[src/rtl/rds_block_sync.sv]
// RDS receive block synchroniser: finds 26-bit block boundaries from checkword/offset
// syndromes, flywheels through bad blocks, and assembles A-B-C-D groups.
module rds_block_sync #(
  parameter int c_max_bad = 8
) (
  input  logic        clk,
  input  logic        reset,
  input  logic        bit_in,
  input  logic        bit_valid,
  output logic [15:0] block_data,
  output logic [2:0]  block_id,
  output logic        block_valid,
  output logic [63:0] group_data,
  output logic        group_valid,
  output logic        synced,
  output logic [3:0]  bad_count
);

  localparam logic [9:0] OFS_A  = 10'h0FC;
  localparam logic [9:0] OFS_B  = 10'h198;
  localparam logic [9:0] OFS_C  = 10'h168;
  localparam logic [9:0] OFS_CP = 10'h350;
  localparam logic [9:0] OFS_D  = 10'h1B4;

  typedef enum logic [1:0] {SEARCH, CONFIRM, SYNC} state_t;

  function automatic logic [9:0] crc10(input logic [15:0] m);
    logic [9:0] r;
    logic       fb;
    r = '0;
    for (int i = 15; i >= 0; i--) begin
      fb = m[i] ^ r[9];
      r  = {r[8:0], 1'b0};
      if (fb) r = r ^ 10'h1B9;
    end
    return r;
  endfunction

  // Offset code (0=A,1=B,2=C,3=C',4=D) to group slot (A,B,C,D = 0..3).
  function automatic logic [1:0] id_to_slot(input logic [2:0] id);
    return (id == 3'd4) ? 2'd3 : (id == 3'd3) ? 2'd2 : id[1:0];
  endfunction

  state_t            state_reg, state_next;
  logic [25:0]       sr_reg, sr_next;
  logic [4:0]        bitpos_reg, bitpos_next;
  logic [2:0]        cand_id_reg, cand_id_next;
  logic [15:0]       cand_data_reg, cand_data_next;
  logic [1:0]        exp_slot_reg, exp_slot_next;
  logic [3:0]        bad_count_reg, bad_count_next;
  logic [3:0]        flags_reg, flags_next;
  logic [3:0][15:0]  slot_reg, slot_next;
  logic              pend_valid_reg, pend_valid_next;
  logic [2:0]        pend_id_reg, pend_id_next;
  logic [15:0]       pend_data_reg, pend_data_next;
  logic [15:0]       block_data_reg, block_data_next;
  logic [2:0]        block_id_reg, block_id_next;
  logic              block_valid_reg, block_valid_next;
  logic [63:0]       group_data_reg, group_data_next;
  logic              group_valid_reg, group_valid_next;

  logic [25:0] win;
  logic [9:0]  syn;
  logic        off_hit;
  logic [2:0]  off_id;
  logic [1:0]  off_slot;
  logic [4:0]  bad_inc;

  logic        emit_v, emit_good, lose_sync;
  logic [1:0]  emit_slot;
  logic [2:0]  emit_id;
  logic [15:0] emit_data;

  assign win      = {sr_reg[24:0], bit_in};
  assign syn      = crc10(win[25:10]) ^ win[9:0];
  assign off_slot = id_to_slot(off_id);
  assign bad_inc  = {1'b0, bad_count_reg} + 5'd1;

  always_comb begin
    off_hit = 1'b1;
    off_id  = 3'd0;
    case (syn)
      OFS_A:   off_id = 3'd0;
      OFS_B:   off_id = 3'd1;
      OFS_C:   off_id = 3'd2;
      OFS_CP:  off_id = 3'd3;
      OFS_D:   off_id = 3'd4;
      default: off_hit = 1'b0;
    endcase
  end

  always_comb begin
    state_next       = state_reg;
    sr_next          = sr_reg;
    bitpos_next      = bitpos_reg;
    cand_id_next     = cand_id_reg;
    cand_data_next   = cand_data_reg;
    exp_slot_next    = exp_slot_reg;
    bad_count_next   = bad_count_reg;
    flags_next       = flags_reg;
    slot_next        = slot_reg;
    pend_valid_next  = 1'b0;
    pend_id_next     = pend_id_reg;
    pend_data_next   = pend_data_reg;
    block_data_next  = block_data_reg;
    block_id_next    = block_id_reg;
    block_valid_next = 1'b0;
    group_data_next  = group_data_reg;
    group_valid_next = 1'b0;
    emit_v    = 1'b0;
    emit_good = 1'b0;
    emit_slot = 2'd0;
    emit_id   = 3'd0;
    emit_data = 16'd0;
    lose_sync = 1'b0;

    // Confirming block of a fresh sync goes out one cycle after the candidate.
    if (pend_valid_reg) begin
      emit_v    = 1'b1;
      emit_good = 1'b1;
      emit_slot = id_to_slot(pend_id_reg);
      emit_id   = pend_id_reg;
      emit_data = pend_data_reg;
    end

    if (bit_valid) begin
      sr_next     = win;
      bitpos_next = (bitpos_reg == 5'd25) ? 5'd0 : bitpos_reg + 5'd1;
      case (state_reg)
        SEARCH: begin
          if (off_hit) begin
            cand_id_next   = off_id;
            cand_data_next = win[25:10];
            bitpos_next    = 5'd0;
            state_next     = CONFIRM;
          end
        end
        CONFIRM: begin
          if (bitpos_reg == 5'd25) begin
            if (off_hit && off_slot == id_to_slot(cand_id_reg) + 2'd1) begin
              state_next      = SYNC;
              emit_v          = 1'b1;
              emit_good       = 1'b1;
              emit_slot       = id_to_slot(cand_id_reg);
              emit_id         = cand_id_reg;
              emit_data       = cand_data_reg;
              pend_valid_next = 1'b1;
              pend_id_next    = off_id;
              pend_data_next  = win[25:10];
              exp_slot_next   = off_slot + 2'd1;
              bad_count_next  = 4'd0;
            end else if (off_hit) begin
              cand_id_next   = off_id;
              cand_data_next = win[25:10];
              bitpos_next    = 5'd0;
            end else begin
              state_next = SEARCH;
            end
          end
        end
        SYNC: begin
          if (bitpos_reg == 5'd25) begin
            exp_slot_next = exp_slot_reg + 2'd1;
            emit_v        = 1'b1;
            emit_slot     = exp_slot_reg;
            if (off_hit && off_slot == exp_slot_reg) begin
              emit_good      = 1'b1;
              emit_id        = off_id;
              emit_data      = win[25:10];
              bad_count_next = 4'd0;
            end else if (bad_inc >= 5'(c_max_bad)) begin
              state_next     = SEARCH;
              bad_count_next = 4'd0;
              lose_sync      = 1'b1;
            end else if (bad_count_reg != 4'hF) begin
              bad_count_next = bad_inc[3:0];
            end
          end
        end
        default: state_next = SEARCH;
      endcase
    end

    if (emit_v) begin
      if (emit_good) begin
        block_valid_next = 1'b1;
        block_data_next  = emit_data;
        block_id_next    = emit_id;
        if (emit_slot == 2'd0) flags_next = 4'b0001;
        else                   flags_next[emit_slot] = 1'b1;
        slot_next[emit_slot] = emit_data;
      end else begin
        flags_next[emit_slot] = 1'b0;
      end
      if (emit_slot == 2'd3 && flags_next == 4'hF) begin
        group_data_next  = {slot_next[0], slot_next[1], slot_next[2], slot_next[3]};
        group_valid_next = 1'b1;
      end
    end
    // A partial group must not survive a resync at a different slot.
    if (lose_sync) flags_next = 4'd0;
  end

  always_ff @(posedge clk) begin
    if (reset) begin
      state_reg       <= SEARCH;
      sr_reg          <= '0;
      bitpos_reg      <= '0;
      cand_id_reg     <= '0;
      cand_data_reg   <= '0;
      exp_slot_reg    <= '0;
      bad_count_reg   <= '0;
      flags_reg       <= '0;
      slot_reg        <= '0;
      pend_valid_reg  <= 1'b0;
      pend_id_reg     <= '0;
      pend_data_reg   <= '0;
      block_data_reg  <= '0;
      block_id_reg    <= '0;
      block_valid_reg <= 1'b0;
      group_data_reg  <= '0;
      group_valid_reg <= 1'b0;
    end else begin
      state_reg       <= state_next;
      sr_reg          <= sr_next;
      bitpos_reg      <= bitpos_next;
      cand_id_reg     <= cand_id_next;
      cand_data_reg   <= cand_data_next;
      exp_slot_reg    <= exp_slot_next;
      bad_count_reg   <= bad_count_next;
      flags_reg       <= flags_next;
      slot_reg        <= slot_next;
      pend_valid_reg  <= pend_valid_next;
      pend_id_reg     <= pend_id_next;
      pend_data_reg   <= pend_data_next;
      block_data_reg  <= block_data_next;
      block_id_reg    <= block_id_next;
      block_valid_reg <= block_valid_next;
      group_data_reg  <= group_data_next;
      group_valid_reg <= group_valid_next;
    end
  end

  assign block_data  = block_data_reg;
  assign block_id    = block_id_reg;
  assign block_valid = block_valid_reg;
  assign group_data  = group_data_reg;
  assign group_valid = group_valid_reg;
  assign synced      = (state_reg == SYNC);
  assign bad_count   = bad_count_reg;

endmodule

[config.mk]
export PLATFORM = asap7
export DESIGN_NAME = rds_block_sync
export DESIGN_NICKNAME = d
export VERILOG_FILES = /design/src/rtl/rds_block_sync.sv
export SDC_FILE = /design/constraint.sdc
export NUM_CORES = 1
export LEC_CHECK = 0
export ABC_AREA = 1
export ABC_CLOCK_PERIOD_IN_PS = 950
export BUFFER_PORTS_ARGS = -buffer_cell BUFx4_ASAP7_75t_R
export CORE_MARGIN = 3
export CORE_UTILIZATION = 55
export CORNER = BC
export DETAILED_ROUTE_END_ITERATION = 6
export GPL_TIMING_DRIVEN = 0
export PLACE_DENSITY = 0.76
export SLEW_MARGIN = 25
export SYNTH_ARGS = -nofsm -noshare
export SYNTH_HDL_FRONTEND = slang
export SYNTH_SLANG_ARGS = --single-unit
export TNS_END_PERCENT = 50
[constraint.sdc]
# times in ps, capacitances in fF
create_clock -name clk -period 950 [get_ports clk]
set_input_delay 190 -clock clk [delete_from_list [all_inputs] [get_ports clk]]
set_output_delay 190 -clock clk [all_outputs]
set_load 0.5 [all_outputs]
# [Yosys cells after proc, flatten, opt, wreduce, memory -nomap -nowiden]
# Index checks and enable logic that the tools add are counted.
[classes] eq_ne=28 div=0 add_sub_neg=5 shifts=0 n_mux=103 multipliers=0 n_lt_le_gt_ge=3 bitwise=38 reduce_logical=19
[ops] op="16-bit 2-to-1 mux" count=10
[ops] op="9-bit 2-to-1 mux" count=16
[ops] op="6-bit inverter" count=15
[ops] op="64-bit bitwise mux" count=1
[ops] op="64-bit 2-to-1 mux" count=1
[ops] op="16-bit one-hot mux with 2 select lines" count=2
[ops] op="2-bit 2-to-1 mux" count=21
[ops] op="4-bit 2-to-1 mux" count=9
[ops] op="16-bit demux with 2-bit select" count=1
[ops] op="10-bit by 9-bit equality test with 1-bit output, second input constant" count=3
[ops] op="3-bit 2-to-1 mux" count=9
[ops] op="5-bit 2-to-1 mux" count=4
[ops] op="1-bit 2-to-1 mux" count=18
[ops] op="1-bit bitwise XOR" count=14
[ops] op="3-bit one-hot mux with 2 select lines" count=2
[ops] op="3-bit one-hot mux with 4 select lines" count=1
[ops] op="10-bit equality test, second input constant" count=1
[ops] op="10-bit by 8-bit equality test with 1-bit output, second input constant" count=1
[ops] op="2-bit != test, second input constant" count=5
[ops] op="5-bit one-hot mux with 2 select lines" count=1
[ops] op="10-bit bitwise XOR" count=1
[ops] op="3-bit by 2-bit equality test with 1-bit output, second input constant" count=3
[ops] op="3-bit equality test, second input constant" count=3
[ops] op="2-bit one-hot mux with 2 select lines" count=2
[ops] op="35 further kinds" count=52
[totals] inputBits=4 ram_bits=0 out_inout_bits=90 n_memories=0 ff_bits=230 latchBits=0 word_cells=216 rom_bits=0

# [Longest topological paths before layout]
# Gate-level depths: netlist of the first run.
[logic_depth] word_depth=54 ltp_mapped=35 ltp_nobuf=33

# [Worst setup path before layout of the first run]
# No wires, ideal clock.
[synth_path] path_type="register to register" startpoint="reg sr_reg[24]" endpoint="reg group_data_reg[26] (netlist: group_data[26])" setup_slack_ps=260.9 path_buffers=3 arrival_time_ps=677.5 stages_incl_launch_ff=32 period_less_slack_ps=689.1 setup_ps=11.6 required_ps=938.4 cell_sequence="DFFHQNx1 BUFx3 XOR2x2 XOR2x2 NAND2x1 NAND2x1 INVx1 AOI21x1 OAI21x1 NAND2x2 XOR2x2 INVx3 AOI21x1 NOR2x2 XOR2x2 AOI21x1 NAND3x1 NAND2x1 NOR3x1 NOR2x2 NAND2x2 NOR2x2 NOR2x1 OAI21x1 AOI21x1 NOR2x2 NAND2x1 AOI21x1 BUFx3 BUFx3 NAND3x1 AOI21x1"
[synth_via] elab_chain_cells=48 elab_cells_between_ends=100 classes_between="order compare (2); eq/ne (11); mux (47); bitwise (33); reduce/logical (7)"
[synth_rtl] element="start, declared" line="45" source="logic [25:0] sr_reg, sr_next;"
[synth_rtl] element="start signal, assigned" line="225" source="sr_reg <= sr_next;"
[synth_rtl] element="9-bit 2-to-1 mux (*)" line="34" source="if (fb) r = r ^ 10'h1B9;"
[synth_rtl] element="6-bit inverter (no line) or 9-bit 2-to-1 mux (tied branches)"
[synth_rtl] element="9-bit 2-to-1 mux" line="34"
[synth_rtl] element="6-bit inverter (no line) (tied with other cells)"
[synth_rtl] element="9-bit 2-to-1 mux or 6-bit inverter (tied branches) (2 in a row)"
[synth_rtl] element="6-bit inverter (no line) or 9-bit 2-to-1 mux (tied branches)"
[synth_rtl] element="9-bit 2-to-1 mux or 6-bit inverter (tied branches)"
[synth_rtl] element="6-bit inverter (no line) (tied with other cells)"
[synth_rtl] element="[... 31 more ...]"
[synth_rtl] element="1-bit demux with 2-bit select" line="190, 193"
[synth_rtl] element="4-bit bitwise OR (no line) or 4-bit inverter (tied branches)"
[synth_rtl] element="4-bit 2-to-1 mux or 4-bit AND (tied branches)"
[synth_rtl] element="4-bit 2-to-1 mux" line="185" source="if (emit_good) begin"
[synth_rtl] element="4-bit 2-to-1 mux" line="184" source="if (emit_v) begin"
[synth_rtl] element="4-bit equality test" line="195" source="if (emit_slot == 2'd3 && flags_next == 4'hF) begin"
[synth_rtl] element="1-bit logical AND" line="195"
[synth_rtl] element="2-bit AND reduction (no line)"
[synth_rtl] element="end signal, assigned" line="239" source="group_data_reg <= group_data_next;"
[synth_rtl] element="end, declared" line="59" source="logic [63:0] group_data_reg, group_data_next;"
# Every way passes the cells marked *; elsewhere a longest branch is shown, timed or not. The select of a mux whose other input is x is not followed.
# A chain may end at the register's enable or synchronous reset.

# [Worst setup path in the final report of the first run]
[layout_path] startpoint="reg sr_reg[21]" endpoint="reg group_data_reg[20] (netlist: group_data[20])"
[layout_via] elab_chain_cells=45 elab_cells_between_ends=92 classes_between="order compare (2); eq/ne (11); mux (44); bitwise (28); reduce/logical (7)"
[layout_rtl] element="1-bit bitwise XOR (*)" line="32" source="fb = m[i] ^ r[9];"
[layout_rtl] element="9-bit 2-to-1 mux (*)" line="34"
[layout_rtl] element="6-bit inverter (no line)"
[layout_rtl] element="9-bit 2-to-1 mux" line="34"
[layout_rtl] element="6-bit inverter (no line)"
[layout_rtl] element="9-bit 2-to-1 mux (2 in a row)" line="34"
[layout_rtl] element="6-bit inverter (no line)"
[layout_rtl] element="9-bit 2-to-1 mux" line="34"
[layout_rtl] element="[... 28 more ...]"
[layout_rtl] element="1-bit demux with 2-bit select" line="190, 193"
[layout_rtl] element="4-bit bitwise OR (no line) or 4-bit inverter (tied branches)"
[layout_rtl] element="4-bit 2-to-1 mux or 4-bit AND (tied branches)"
[layout_rtl] element="4-bit 2-to-1 mux" line="185"
[layout_rtl] element="4-bit 2-to-1 mux" line="184"
[layout_rtl] element="4-bit equality test" line="195"
[layout_rtl] element="1-bit logical AND" line="195"
[layout_rtl] element="2-bit AND reduction (no line)"
# Marks and branches as above.

==> summary.md, run 1 <==
| Metric | Value |
|---|---|
| R2R Path Start | sr_reg[21] |
| WL per Instance | between 2 and 2.5 um |
| Sequential share of the synthesized area | roughly 30% |
| Unrepaired setup endpoints after global routing | false |
| Hold Path Origin | cand_data_reg[13] |
| Placed cells | 2060 |
| Post-synth top area share | between 20% and 30% |
| Cell repeated most along the worst path | AOI21x1 |
| Pwr/cell area | about 6000 nW/um2 |
| Later-pin clock latency in the skew report | between 70 and 80 ps |
| Inserted Diodes | 0 |
| Grt ovf | 0 |
| Total die area | slightly below 700 um2 |
| CP max-delay cell | XOR2x2 |
| Die width | 26.16 um |
| Async S/R FF share, synth | 0% |
| Final worst slack | 175.1 ps |
| # clock sinks | around 230 |
| Cells after Synth | roughly 1800 |
| Global Route Usage Sum | roughly 8.2% |
| Pint | between 800 and 900 uW |
| Leak | approximately 160 nW |
| Tcrit/Tclk final | about four fifths |
| Die Height | roughly 26 um |
| Sequential power share | between 20% and 30% |
| Clock power frac | 19.8% |
| Hold path depth | 1 |
| CTS Buf Count | 26 |
| Crit-path max FO | 10 |
| Pre-antenna DRT Iters | 4 |
| Post-CTS Resized | 0 |
| Clk_skew | approximately 6.6 ps |
| Final Max Slew Viols | 0 |
| Seq cells post-synth | approximately 230 |
| F_max | between 1000 and 1500 MHz |
| DRC viols | 0 |
| Post-synth cell types | 34 |
| Area leader, netlist | DFFHQNx1 |
| Post-synthesis cell area | 223.6 um2 |
| Max-Cap Viols | 0 |
| Mapped Nets | approximately 1800 |
| FF-to-FF path depth | 31 |
| Sw Share | between 40% and 50% |
| Worst min path class | reg2reg |
| Measured slew at the worst slew-check pin | approximately 83 ps |
| Critical Path AT | between 800 and 900 ps |
| Outcome | finished, final reports clean |
| Vias in the first global route | roughly 14000 |
| Sw power | ~640 uW |
| Reg clk slew, reported paths | roughly 12 ps |
| Worst slew margin | about 74% |
| Final hold slack | 36.08 ps |
| Crit start category | register |
| Top FF cell, synth | DFFHQNx1 |
| Worst EP required | 1011 ps |
| Ys Warns | 1 |
| Post-CTS setup buffers | 0 |
| Final setup TNS | 0 ps |
| Share of layout cells above drive strength 1 | between 20% and 30% |
| Proportion of power drawn by combinational gates | a little over half |
| Area contributors post-synth | DFFHQNx1 30%, AOI21x1 9.5%, OAI21x1 9.3%, NAND3x1 8.7%, NAND2x1 7.8% |
| CP peak stage delay | 43 ps |
| Post-layout total power | 1.451 mW |
| IO Pins | 94 |
| R2R Path End | group_data[20] |
| Peak VDD IR | ~0.0046 V |
| Routability congestion estimate | between 0.5 and 0.6 |
| Core area | 395.9 um2 |
| Nets | ~1900 |
| Final setup vio count | 0 |
| Via-per-instance ratio | 7.308 |
| Fin cells | ~2100 |
| Rows | 73 |
| Final hold vios | 0 |
| Post-DRT Antenna Nets | 0 |
| Min Tclk post-route | approximately 770 ps |
| Hold endpoint | cand_data_reg[13] |
| Post-cts hold buffer count | 0 |
| # fillers | 2148 |
| Pin count of the biggest net entering global routing | 13 |
| Initial DRC count | roughly 340 |
| Pre-CTS setup slack | 187.6 ps |
| Post-DP HPWL | around 3800 um |
| FF-to-FF setup slack | 175 ps |
| CTS max path bufs | 3 |
| Syn Area/Cell | around 0.12 um2 |
| Routed WL | between 4000 and 5000 um |
| First-pass GRT wire length | between 7000 and 8000 um |
| Kind of critical path | reg2reg |
| Via count | 15380 |
| Initial core utilization | between 50% and 60% |
| CTS tree | built |
| Root Driver | BUFx4 |
| CP Capture Type | register |
| H-tree depth | 1 |
| Area grow syn2layout | 8.784% |
| Number of port buffers | 90 |
## cell usage in the layout (no fill, tap or decap), types with 2 or more instances in the layout
cell / synthesis / routed
NAND3x1: 121 / 121
OA211x2: 9 / 9
AND3x1: 12 / 12
AO21x1: 140 / 140
AOI21x1: 182 / 182
AOI22x1: 2 / 2
AND2x2: 100 / 100
NAND2x1: 200 / 200
NOR2x2: 8 / 8
NOR3x1: 18 / 18
BUFx2: 94 / 106
DFFHQNx1: 229 / 229
OA21x2: 71 / 71
XNOR2x2: 6 / 6
NAND2x2: 8 / 8
BUFx4f: 2 / 5
OR5x1: 2 / 2
BUFx3: 13 / 13
BUFx12: 0 / 2
OAI21x1: 179 / 179
INVx2: 4 / 4
BUFx8: 0 / 24
BUFx6f: 2 / 2
AO32x1: 2 / 2
INVx1: 216 / 216
NOR2x1: 139 / 139
XOR2x2: 56 / 56
BUFx4: 0 / 93
## power groups by stage
stage,logic [mW],clock network (mW),registers [mW]
after global placement,0.781,0,0.386
after CTS,0.791,0.288,0.375
after detailed placement,0.790,0,0.386
final,0.790,0.287,0.375
after floorplan,0.731,0,0.385
after global routing,0.825,0.300,0.375
## metal layers
layer / vias to the layer above / part of all wire, % / track usage [%] / wire [um]
M6: 0 / 0 / 0 / 0
M1: 6156 / - / - / -
M2: 8404 / 38 / 17.99 / 1775
M4: 131 / 7.3 / 1.340 / 344
M5: 0 / 2.6 / 1.595 / 121
M3: 684 / 52 / 18.24 / 2470
M7: - / 0 / 0 / 0
## cell type report
class                           count  area, um2  share of cell area [%]
Tie cell                            1    0.04374                 0.01798
Tap cell                          146      4.257                   1.750
Clock buffer                       44      6.197                   2.548
Inverter                          221      9.754                   4.010
Multi-Input combinational cell   1262      138.5                   56.94
Sequential cell                   229      66.78                   27.45
Buffer                            111      8.515                   3.501
Timing Repair Buffer               90      9.185                   3.777
## worst max path at each step
stage          startpoint             end  slack (ps)  cells past startpoint
6_report       sr_reg[21]  group_data[20]         175                     31
5_1_grt        sr_reg[21]   group_data[9]         143                     31
4_1_cts        sr_reg[24]  group_data[60]         183                     31
3_5_place_dp   sr_reg[24]  group_data[12]         188                     31
3_3_place_gp   sr_reg[21]  group_data[31]         196                     31
2_1_floorplan  sr_reg[24]  group_data[26]         261                     31
## critical path: cells and delay by family (launching register included)
family                 cells  cell delay, ps
AO/OA/AOI/OAI              9             167
XOR/XNOR                   4             144
buffers and inverters      5             126
flip-flops                 1              36
AND/OR/NAND/NOR           13             263
## Yosys cell counts (12+ instances only)
library cell    n
NAND2x1       200
NOR2x1        139
OAI21x1       179
INVx1         216
NOR3x1         18
BUFx3          13
AND2x2        100
AOI21x1       182
BUFx2          94
AND3x1         12
XOR2x2         56
AO21x1        140
OA21x2         71
DFFHQNx1      229
NAND3x1       121
## metrics by stage
| stage | instance area [um2] | utilization (%) |
|---|---|---|
| 6_report | 243.2 | 61.43 |
| 2_1_floorplan | 223.6 | - |
| 3_5_place_dp | 237.0 | 59.87 |
| 4_1_cts | 243.2 | 61.43 |
| 3_3_place_gp | 237.0 | 59.87 |
| 5_1_grt | 243.2 | 61.43 |
## cells by family after synthesis
family | after synthesis | synth area share, %
XOR/XNOR | 63 | 4.526
buffers and inverters | 332 | 8.171
other | 1 | 0.01956
AO/OA/AOI/OAI | 586 | 28.32
AND/OR/NAND/NOR | 612 | 29.04
flip-flops | 229 | 29.87
adder cells (fa/ha/maj) | 1 | 0.05869
(Power assumes the default switching activity.)
==> run 2, diff against run 1 <==
--- a/config.mk
+++ b/config.mk
@@ -5,15 +5,15 @@
 export SDC_FILE = /design/constraint.sdc
 export NUM_CORES = 1
 export LEC_CHECK = 0
-export ABC_AREA = 1
-export ABC_CLOCK_PERIOD_IN_PS = 950
+export ABC_AREA = 0
+export ABC_CLOCK_PERIOD_IN_PS = 780
 export BUFFER_PORTS_ARGS = -buffer_cell BUFx4_ASAP7_75t_R
 export CORE_MARGIN = 3
 export CORE_UTILIZATION = 55
 export CORNER = BC
 export DETAILED_ROUTE_END_ITERATION = 6
 export GPL_TIMING_DRIVEN = 0
-export PLACE_DENSITY = 0.76
+export PLACE_DENSITY = 0.77
 export SLEW_MARGIN = 25
 export SYNTH_ARGS = -nofsm -noshare
 export SYNTH_HDL_FRONTEND = slang
==> constraint.sdc (replaced) <==
# times in ps, capacitances in fF
create_clock -name clk -period 780 [get_ports clk]
set_input_delay 156 -clock clk [delete_from_list [all_inputs] [get_ports clk]]
set_output_delay 156 -clock clk [all_outputs]
set_load 0.5 [all_outputs]
==> run 2 against run 1 <==
Critical endpoint is now group_data[12]. Die area decreased by 23%. Area after synthesis decreased by 29%. Synthesized cell count decreased by 34%. Flip-flop and latch count decreased by 17. Clock skew increased by 0.092 ps. Via count decreased by 27%. Critical path type unchanged. Worst setup slack improved by 39 ps.
==> summary.md, run 2 <==
| Metric | Value |
|---|---|
| Outcome | finished, final reports clean (unchanged) |
| Tcrit/Tclk final | 72.56% (was 81.57%) |
| Min Tclk post-route | 566.0 ps (was 774.9 ps) |
| Proportion of power drawn by combinational gates | 38.2% (was 54.4%) |
| Mapped Nets | 1214 (was 1828) |
| Most common cell in the netlist | DFFHQNx1 (unchanged) |
| Die width | 22.97 um (was 26.16 um) |
| First-pass GRT wire length | 5447 um (was 7394 um) |
| Nets | 1333 (was 1946) |
| Number of flip-flops under the largest register name | 64 |
| DRC viols | 0 (unchanged) |
| Total die area | 527.5 um2 (was 684.5 um2) |
| F_max | 1767 MHz (was 1290 MHz) |
| Grt ovf | 0 (unchanged) |
| Leak | 126.8 nW (was 158.9 nW) |
| Most instantiated cells after synthesis | 212 x DFFHQNx1, 189 x NAND2x1, 140 x INVx1 (was 229 x DFFHQNx1, 216 x INVx1, 200 x NAND2x1) |
| Clk_skew | 6.709 ps (was 6.617 ps) |
| Final worst slack | 214.0 ps (was 175.1 ps) |
| Peak VDD IR | 0.004530 V (was 0.004640 V) |
| Routed WL | 3611 um (was 4712 um) |
| FF/Latch Area | 61.82 um2 (was 66.78 um2) |
| Multi-input gate area | 82.09 um2 (was 138.5 um2) |
| Area grow syn2layout | 12.40% (was 8.784%) |
| Post-DRT Antenna Nets | 0 (unchanged) |
| Critical Path AT | 628 ps (was 836 ps) |
| Routability congestion estimate | 0.5589 (was 0.5685) |
| Later-pin clock latency in the skew report | 74 ps (was 76 ps) |
| Worst slew margin | 75.80% (was 73.97%) |
| Sequential power share | 33.5% (was 25.8%) |
| Most frequent cells in the layout | 212 x DFFHQNx1, 189 x NAND2x1, 140 x INVx1 (was 229 x DFFHQNx1, 216 x INVx1, 200 x NAND2x1) |
| Sw power | 393.5 uW (was 644.5 uW) |
| Share of layout cells above drive strength 1 | 36.70% (was 26.05%) |
| Sw Share | 30.76% (was 44.41%) |
| Ys Warns | 1 (unchanged) |
| # clock sinks | 212 (was 229) |
| Final setup TNS | 0 ps (unchanged) |
| Measured slew at the worst slew-check pin | 77.43 ps (was 83.29 ps) |
| IO Pins | 94 (unchanged) |
| Vias in the first global route | 9894 (was 14180) |
| Initial core utilization | 56.89% (was 56.47%) |
| Pwr/cell area | 7186 nW/um2 (was 5967 nW/um2) |
| Reg clk slew, reported paths | 12 ps (about the same) |
| # fillers | 1441 (was 2148) |
| Sequential share of the synthesized area | 39.04% (was 29.87%) |
| Core area | 278.4 um2 (was 395.9 um2) |
| Initial DRC count | 277 (was 341) |
| Final setup vio count | 0 (unchanged) |
| Worst EP required | 842 ps (was 1011 ps) |
| Via count | 11220 (was 15380) |
| Post-synthesis cell area | 158.4 um2 (was 223.6 um2) |
| Kind of critical path | reg2reg (unchanged) |
| Post-cts hold buffer count | 0 (unchanged) |
| Final hold vios | 0 (unchanged) |
| Worst min path class | reg2reg (unchanged) |
| Via-per-instance ratio | 7.646 (was 7.308) |
| Pre-CTS setup slack | 220.3 ps (was 187.6 ps) |
| Global Route Usage Sum | 7.866% (was 8.192%) |
| CTS Buf Count | 25 (was 26) |
| Number of port buffers | 92 (was 90) |
| Die Height | 22.97 um (was 26.16 um) |
| Post-CTS Resized | 0 (unchanged) |
| Area leader, netlist | DFFHQNx1 (unchanged) |
| Syn Area/Cell | 0.1309 um2 (was 0.1226 um2) |
| H-tree depth | 1 (unchanged) |
| Max-Cap Viols | 0 (unchanged) |
| Post-CTS setup buffers | 0 (unchanged) |
| CTS max path bufs | 3 (unchanged) |
| Pin count of the biggest net entering global routing | 14 (was 13) |
| Final Max Slew Viols | 0 (unchanged) |
| CP Capture Type | register (unchanged) |
| Unrepaired setup endpoints after global routing | false (unchanged) |
| Post-synth top area share | 39.04% (was 29.87%) |
| Post-DP HPWL | 2705 um (was 3818 um) |
| CTS tree | built (unchanged) |
| Crit-path max FO | 10 (unchanged) |
| Post-synth cell types | 42 (was 34) |
| Area contributors post-synth | DFFHQNx1 39%, NAND2x1 10%, XNOR2x2 6.2%, OA211x2 4.9%, INVx1 3.9% (was DFFHQNx1 30%, AOI21x1 9.5%, OAI21x1 9.3%, NAND3x1 8.7%, NAND2x1 7.8%) |
| Seq cells post-synth | 212 (was 229) |
| WL per Instance | 2.460 um (was 2.240 um) |
| Pre-antenna DRT Iters | 4 (unchanged) |
| Most common cell after layout, fill and taps aside | DFFHQNx1 (unchanged) |
| Top FF cell, synth | DFFHQNx1 (unchanged) |
| Cells after Synth | 1210 (was 1824) |
| Clock power frac | 28.3% (was 19.8%) |
| Pint | 885.5 uW (was 806.7 uW) |
| Crit start category | register (unchanged) |
| Inserted Diodes | 0 (unchanged) |
| Async S/R FF share, synth | 0% (unchanged) |
| Rows | 61 (was 73) |
| Root Driver | BUFx4 (unchanged) |
run 2: changes by cell type in the layout (fill, tap and decap cells not counted), sizes merged, moves of 86 or more:
cell | previous run | this run
AOI21 | 182 | 29
NAND3 | 121 | 1
AO21 | 140 | 44
OAI21 | 179 | 23
AND2 | 100 | 14
NOR2 | 147 | 19
run 2: path summary, 6_finish.rpt:
| check | from | endpoint | slack, ps | cells after the start |
|---|---|---|---|---|
| max | sr_reg[17] | group_data[12] | 214 | 19 |
| min | group_data[8] | group_data[8] | 35 | 1 |
| max reg2reg | sr_reg[17] | group_data[12] | 214 | 19 |
| min reg2reg | group_data[8] | group_data[8] | 35 | 1 |
run 2: cell type report:
class / count / share of cell area, %
plain buffers: 104 / 4.661
repair buffers: 92 / 5.275
clock inverters: 1 / 0.06553
multi-input cells: 753 / 46.11
tie cells: 1 / 0.02457
flip-flops and latches: 212 / 34.73
well taps: 122 / 1.999
clock buffers: 43 / 3.694
inverters: 140 / 3.440
run 2: worst max-delay path: stages, from the launching register on:
cell and delay, ps:
DFFHQNx1 54, XNOR2x2 33, XOR2x1 21, XNOR2x1 24
XNOR2x1 26, XNOR2x1 25, XOR2x2 37, XNOR2x2 29
AND3x2 28, AO32x1 22, AO32x1 30, OA222x2 30
BUFx3 18, NAND2x1 27, BUFx2 34, OA21x2 23
OA222x2 22, BUFx2 24, OR4x1 32, OAI21x1 7
run 2: power groups by stage:
stage | clock network, mW | registers (mW) | logic (mW)
CTS | 0.363 | 0.429 | 0.489
global placement | 0 | 0.441 | 0.485
detailed placement | 0 | 0.441 | 0.488
floorplan | 0 | 0.440 | 0.455
finish | 0.362 | 0.428 | 0.488
global route | 0.375 | 0.429 | 0.505
run 2: stage by stage:
step	power, mW	instance area, um2	instances	util, %	hold slack [ps]
floorplan	0.8953	158.4	1210	-	34.02
global placement	0.9258	171.3	1424	61.54	34.72
detailed placement	0.9297	171.3	1424	61.54	34.97
CTS	1.280	178.0	1468	63.94	35.26
global route	1.309	178.0	1468	63.94	35.63
finish	1.279	178.0	1468	63.94	34.93
run 2: kinds of logic (layout without fill, tap and decap cells):
family / Yosys count / count (layout) / share of synthesized area, %
AND/OR/NAND/NOR: 379 / 379 / 21.65
buffers and inverters: 244 / 380 / 9.105
AO/OA/AOI/OAI: 288 / 288 / 21.43
flip-flops: 212 / 212 / 39.04
other: 1 / 1 / 0.02762
adder cells (fa/ha/maj): 2 / 2 / 0.1657
XOR/XNOR: 84 / 84 / 8.580
run 2: routing by layer:
layer  part of all wire [%]  vias to the layer above  wire, um  global-route usage (%)
M2                       39                     6143      1399                   18.36
M1                        -                     4327         -                       -
M4                      8.9                      106       322                   1.677
M7                        0                        -         0                       0
M6                        0                        0         0                       0
M5                      3.0                        2       108                   1.448
M3                       49                      646      1780                   16.41
==> run 3, diff against run 2 <==
--- a/config.mk
+++ b/config.mk
@@ -6,14 +6,14 @@
 export NUM_CORES = 1
 export LEC_CHECK = 0
 export ABC_AREA = 0
-export ABC_CLOCK_PERIOD_IN_PS = 780
+export ABC_CLOCK_PERIOD_IN_PS = 500
 export BUFFER_PORTS_ARGS = -buffer_cell BUFx4_ASAP7_75t_R
 export CORE_MARGIN = 3
 export CORE_UTILIZATION = 55
 export CORNER = BC
 export DETAILED_ROUTE_END_ITERATION = 6
 export GPL_TIMING_DRIVEN = 0
-export PLACE_DENSITY = 0.77
+export PLACE_DENSITY = 0.8
 export SLEW_MARGIN = 25
 export SYNTH_ARGS = -nofsm -noshare
 export SYNTH_HDL_FRONTEND = slang
==> constraint.sdc (replaced) <==
# times in ps, capacitances in fF
create_clock -name clk -period 500 [get_ports clk]
set_input_delay 100 -clock clk [delete_from_list [all_inputs] [get_ports clk]]
set_output_delay 100 -clock clk [all_outputs]
set_load 0.5 [all_outputs]
==> run 3 against run 2 <==
Register-to-register slack got worse by 240 ps. Wire length rose by 6.6%. Via count rose by 4.1%. Largest power group unchanged. Cell area rose by 6.1%. Utilization rose by 3.9 points. Hold slack improved by 0.19 ps. The flow now finishes with violations (setup timing).
==> summary.md, run 3 (same netlist as run 2, synthesis figures left out) <==
| Metric | Value |
|---|---|
| Global Route Usage Sum | 8.258% (was 7.866%) |
| Root Driver | BUFx4 (unchanged) |
| CP peak stage delay | 39 ps (was 54 ps) |
| Worst setup startpoint | sr_reg[20] (was sr_reg[17]) |
| Most common cell after layout, fill and taps aside | DFFHQNx1 (unchanged) |
| Measured slew at the worst slew-check pin | 64.12 ps (was 77.43 ps) |
| Final Max Slew Viols | 0 (unchanged) |
| DRC viols | 0 (unchanged) |
| Nets | 1389 (was 1333) |
| Number of port buffers | 92 (unchanged) |
| Pin count of the biggest net entering global routing | 14 (unchanged) |
| F_max | 1917 MHz (was 1767 MHz) |
| Leak | 144.1 nW (was 126.8 nW) |
| Final hold vios | 0 (unchanged) |
| Pwr/cell area | 11080 nW/um2 (was 7186 nW/um2) |
| Worst min path class | reg2reg (unchanged) |
| Initial core utilization | 56.89% (unchanged) |
| Tcrit/Tclk final | 104.3% (was 72.56%) |
| Final worst slack | -21.62 ps (was 214.0 ps) |
| CTS Buf Count | 25 (unchanged) |
| First-pass GRT wire length | 5723 um (was 5447 um) |
| CTS max path bufs | 3 (unchanged) |
| Worst EP required | 562 ps (was 842 ps) |
| CP max-delay cell | DFFHQNx1 (unchanged) |
| Post-DRT Antenna Nets | 0 (unchanged) |
| Rows | 61 (unchanged) |
| Placed cells | 1424 (unchanged) |
| # clock sinks | 212 (unchanged) |
| Pre-antenna DRT Iters | 4 (unchanged) |
| Kind of critical path | reg2reg (unchanged) |
| Crit-path cells | BUFx6f -> XNOR2x1 -> XNOR2x2 -> XNOR2x2 -> XNOR2x1 -> XNOR2x1 -> XOR2x2 -> BUFx3 -> XNOR2x2 -> NOR3x2 -> BUFx3 -> AND3x4 -> OA31x2 -> OA222x2 -> AO33x2 -> AOI21x1 -> BUFx3 -> OR4x1 -> BUFx6f -> BUFx4f -> NAND2x1 -> AO32x1 (was XNOR2x2 -> XOR2x1 -> XNOR2x1 -> XNOR2x1 -> XNOR2x1 -> XOR2x2 -> XNOR2x2 -> AND3x2 -> AO32x1 -> AO32x1 -> OA222x2 -> BUFx3 -> NAND2x1 -> BUFx2 -> OA21x2 -> OA222x2 -> BUFx2 -> OR4x1 -> OAI21x1) |
| CTS tree | built (unchanged) |
| Reg clk slew, reported paths | 12 ps (about the same) |
| Final setup vio count | 116 (was 0) |
| Most frequent cells in the layout | 211 x DFFHQNx1, 168 x NAND2x1, 140 x INVx1 (was 212 x DFFHQNx1, 189 x NAND2x1, 140 x INVx1) |
| WL per Instance | 2.534 um (was 2.460 um) |
| Clk_skew | 6.365 ps (was 6.709 ps) |
| Routability congestion estimate | 0.5796 (was 0.5589) |
| Inserted Diodes | 0 (unchanged) |
| Final hold slack | 35.11 ps (was 34.93 ps) |
| Routed WL | 3851 um (was 3611 um) |
| H-tree depth | 1 (unchanged) |
| CP Capture Type | register (unchanged) |
| Number of flip-flops under the largest register name | 64 (unchanged) |
| Failing checks | setup timing |
| Max-Cap Viols | 0 (unchanged) |
| Vias in the first global route | 10390 (was 9894) |
| Min Tclk post-route | 521.6 ps (was 566.0 ps) |
| Unrepaired setup endpoints after global routing | true (was false) |
| Hold Path Origin | group_data[13] (was group_data[8]) |
| Worst slew margin | 79.96% (was 75.80%) |
| Total die area | 527.5 um2 (unchanged) |
| Share of layout cells above drive strength 1 | 41.13% (was 36.70%) |
| Post-DP HPWL | 2703 um (was 2705 um) |
| Fin util | 67.84% (was 63.94%) |
| Fin cells | 1520 (was 1468) |
| Outcome | finished, violations left (was finished, final reports clean) |
| Initial DRC count | 192 (was 277) |
| Grt ovf | 0 (unchanged) |
| Largest delay contributor family on the critical path | XOR/XNOR gates (unchanged) |
| IO Pins | 94 (unchanged) |
| Crit-path max FO | 7 (was 10) |
| Via-per-instance ratio | 7.687 (was 7.646) |
| Area grow syn2layout | 19.24% (was 12.40%) |
| Later-pin clock latency in the skew report | 74 ps (about the same) |
| Peak VDD IR | 0.006040 V (was 0.004530 V) |
| Final setup TNS | -1423 ps (was 0 ps) |
| Die width | 22.97 um (unchanged) |
| Core area | 278.4 um2 (unchanged) |
| Crit start category | register (unchanged) |
| Die Height | 22.97 um (unchanged) |
| R2R Path Start | sr_reg[20] (was sr_reg[17]) |
| Buf/Inv on CP | 6 (was 3) |
| Critical Path AT | 584 ps (was 628 ps) |
| Via count | 11680 (was 11220) |
-- run 3: cell count changes in the layout (fill, tap and decap cells not counted), sizes merged --
| cell | change |
|---|---|
| BUF | +50 |
| CKINVDC | +1 |
| OR2 | +1 |
-- run 3: final cells by class --
class / count / area (um2)
flip-flops and latches: 212 / 61.83
clock buffers: 38 / 5.672
plain buffers: 83 / 9.725
repair buffers: 168 / 17.31
clock inverters: 2 / 0.4666
well taps: 122 / 3.558
tie cells: 1 / 0.04374
fillers: 1318 / 89.54
inverters: 140 / 6.124
multi-input cells: 754 / 84.11
-- run 3: worst paths after layout --
path / endpoint / slack [ps] / depth (start not counted)
min: group_data[13] / 35 / 1
min reg2reg: group_data[13] / 35 / 1
max: group_data[16] / -22 / 22
max reg2reg: group_data[16] / -22 / 22
-- run 3: through the flow --
| step | worst slack (ps) | cell area [um2] | total power [mW] |
|---|---|---|---|
| after floorplan | -11.92 | 158.4 | 1.397 |
| after global placement | -48.26 | 171.4 | 1.443 |
| after detailed placement | -51.38 | 171.4 | 1.449 |
| after CTS | -15.87 | 185.1 | 2.068 |
| after global routing | -34.71 | 188.8 | 2.141 |
| final | -21.62 | 188.8 | 2.093 |
-- run 3: worst reg2reg max path, stage by stage (launching register included) --
cell and delay, ps:
DFFHQNx1 39, BUFx6f 16, XNOR2x1 22, XNOR2x2 31
XNOR2x2 24, XNOR2x1 18, XNOR2x1 21, XOR2x2 38
BUFx3 17, XNOR2x2 27, NOR3x2 14, BUFx3 16
AND3x4 22, OA31x2 22, OA222x2 33, AO33x2 28
AOI21x1 14, BUFx3 18, OR4x1 27, BUFx6f 16
BUFx4f 17, NAND2x1 11, AO32x1 19
-- run 3: per-layer routing --
metal | up-vias | routed length [um] | GRT usage [%]
M7 | - | 0 | 0
M6 | 0 | 0 | 0
M5 | 0 | 96 | 1.418
M4 | 97 | 412 | 1.757
M3 | 761 | 1981 | 17.98
M2 | 6390 | 1360 | 18.46
M1 | 4436 | - | -
-- run 3: timing repair --
| action | 4_1_cts | 5_1_grt |
|---|---|---|
| endpoints found under the setup margin | 164 | 163 |
| cloned | 6 | 5 |
| pin swaps | 50 | 48 |
| setup buffers | 47 | 20 |
| hold buffers | 0 | 0 |
| gates resized for setup | 86 | 49 |
-- run 3: power breakdown --
part	leakage [nW]	switching, mW	internal (mW)
clock	5.00	0.231	0.288
sequential	34.9	0.0105	0.658
combinational	104	0.422	0.483
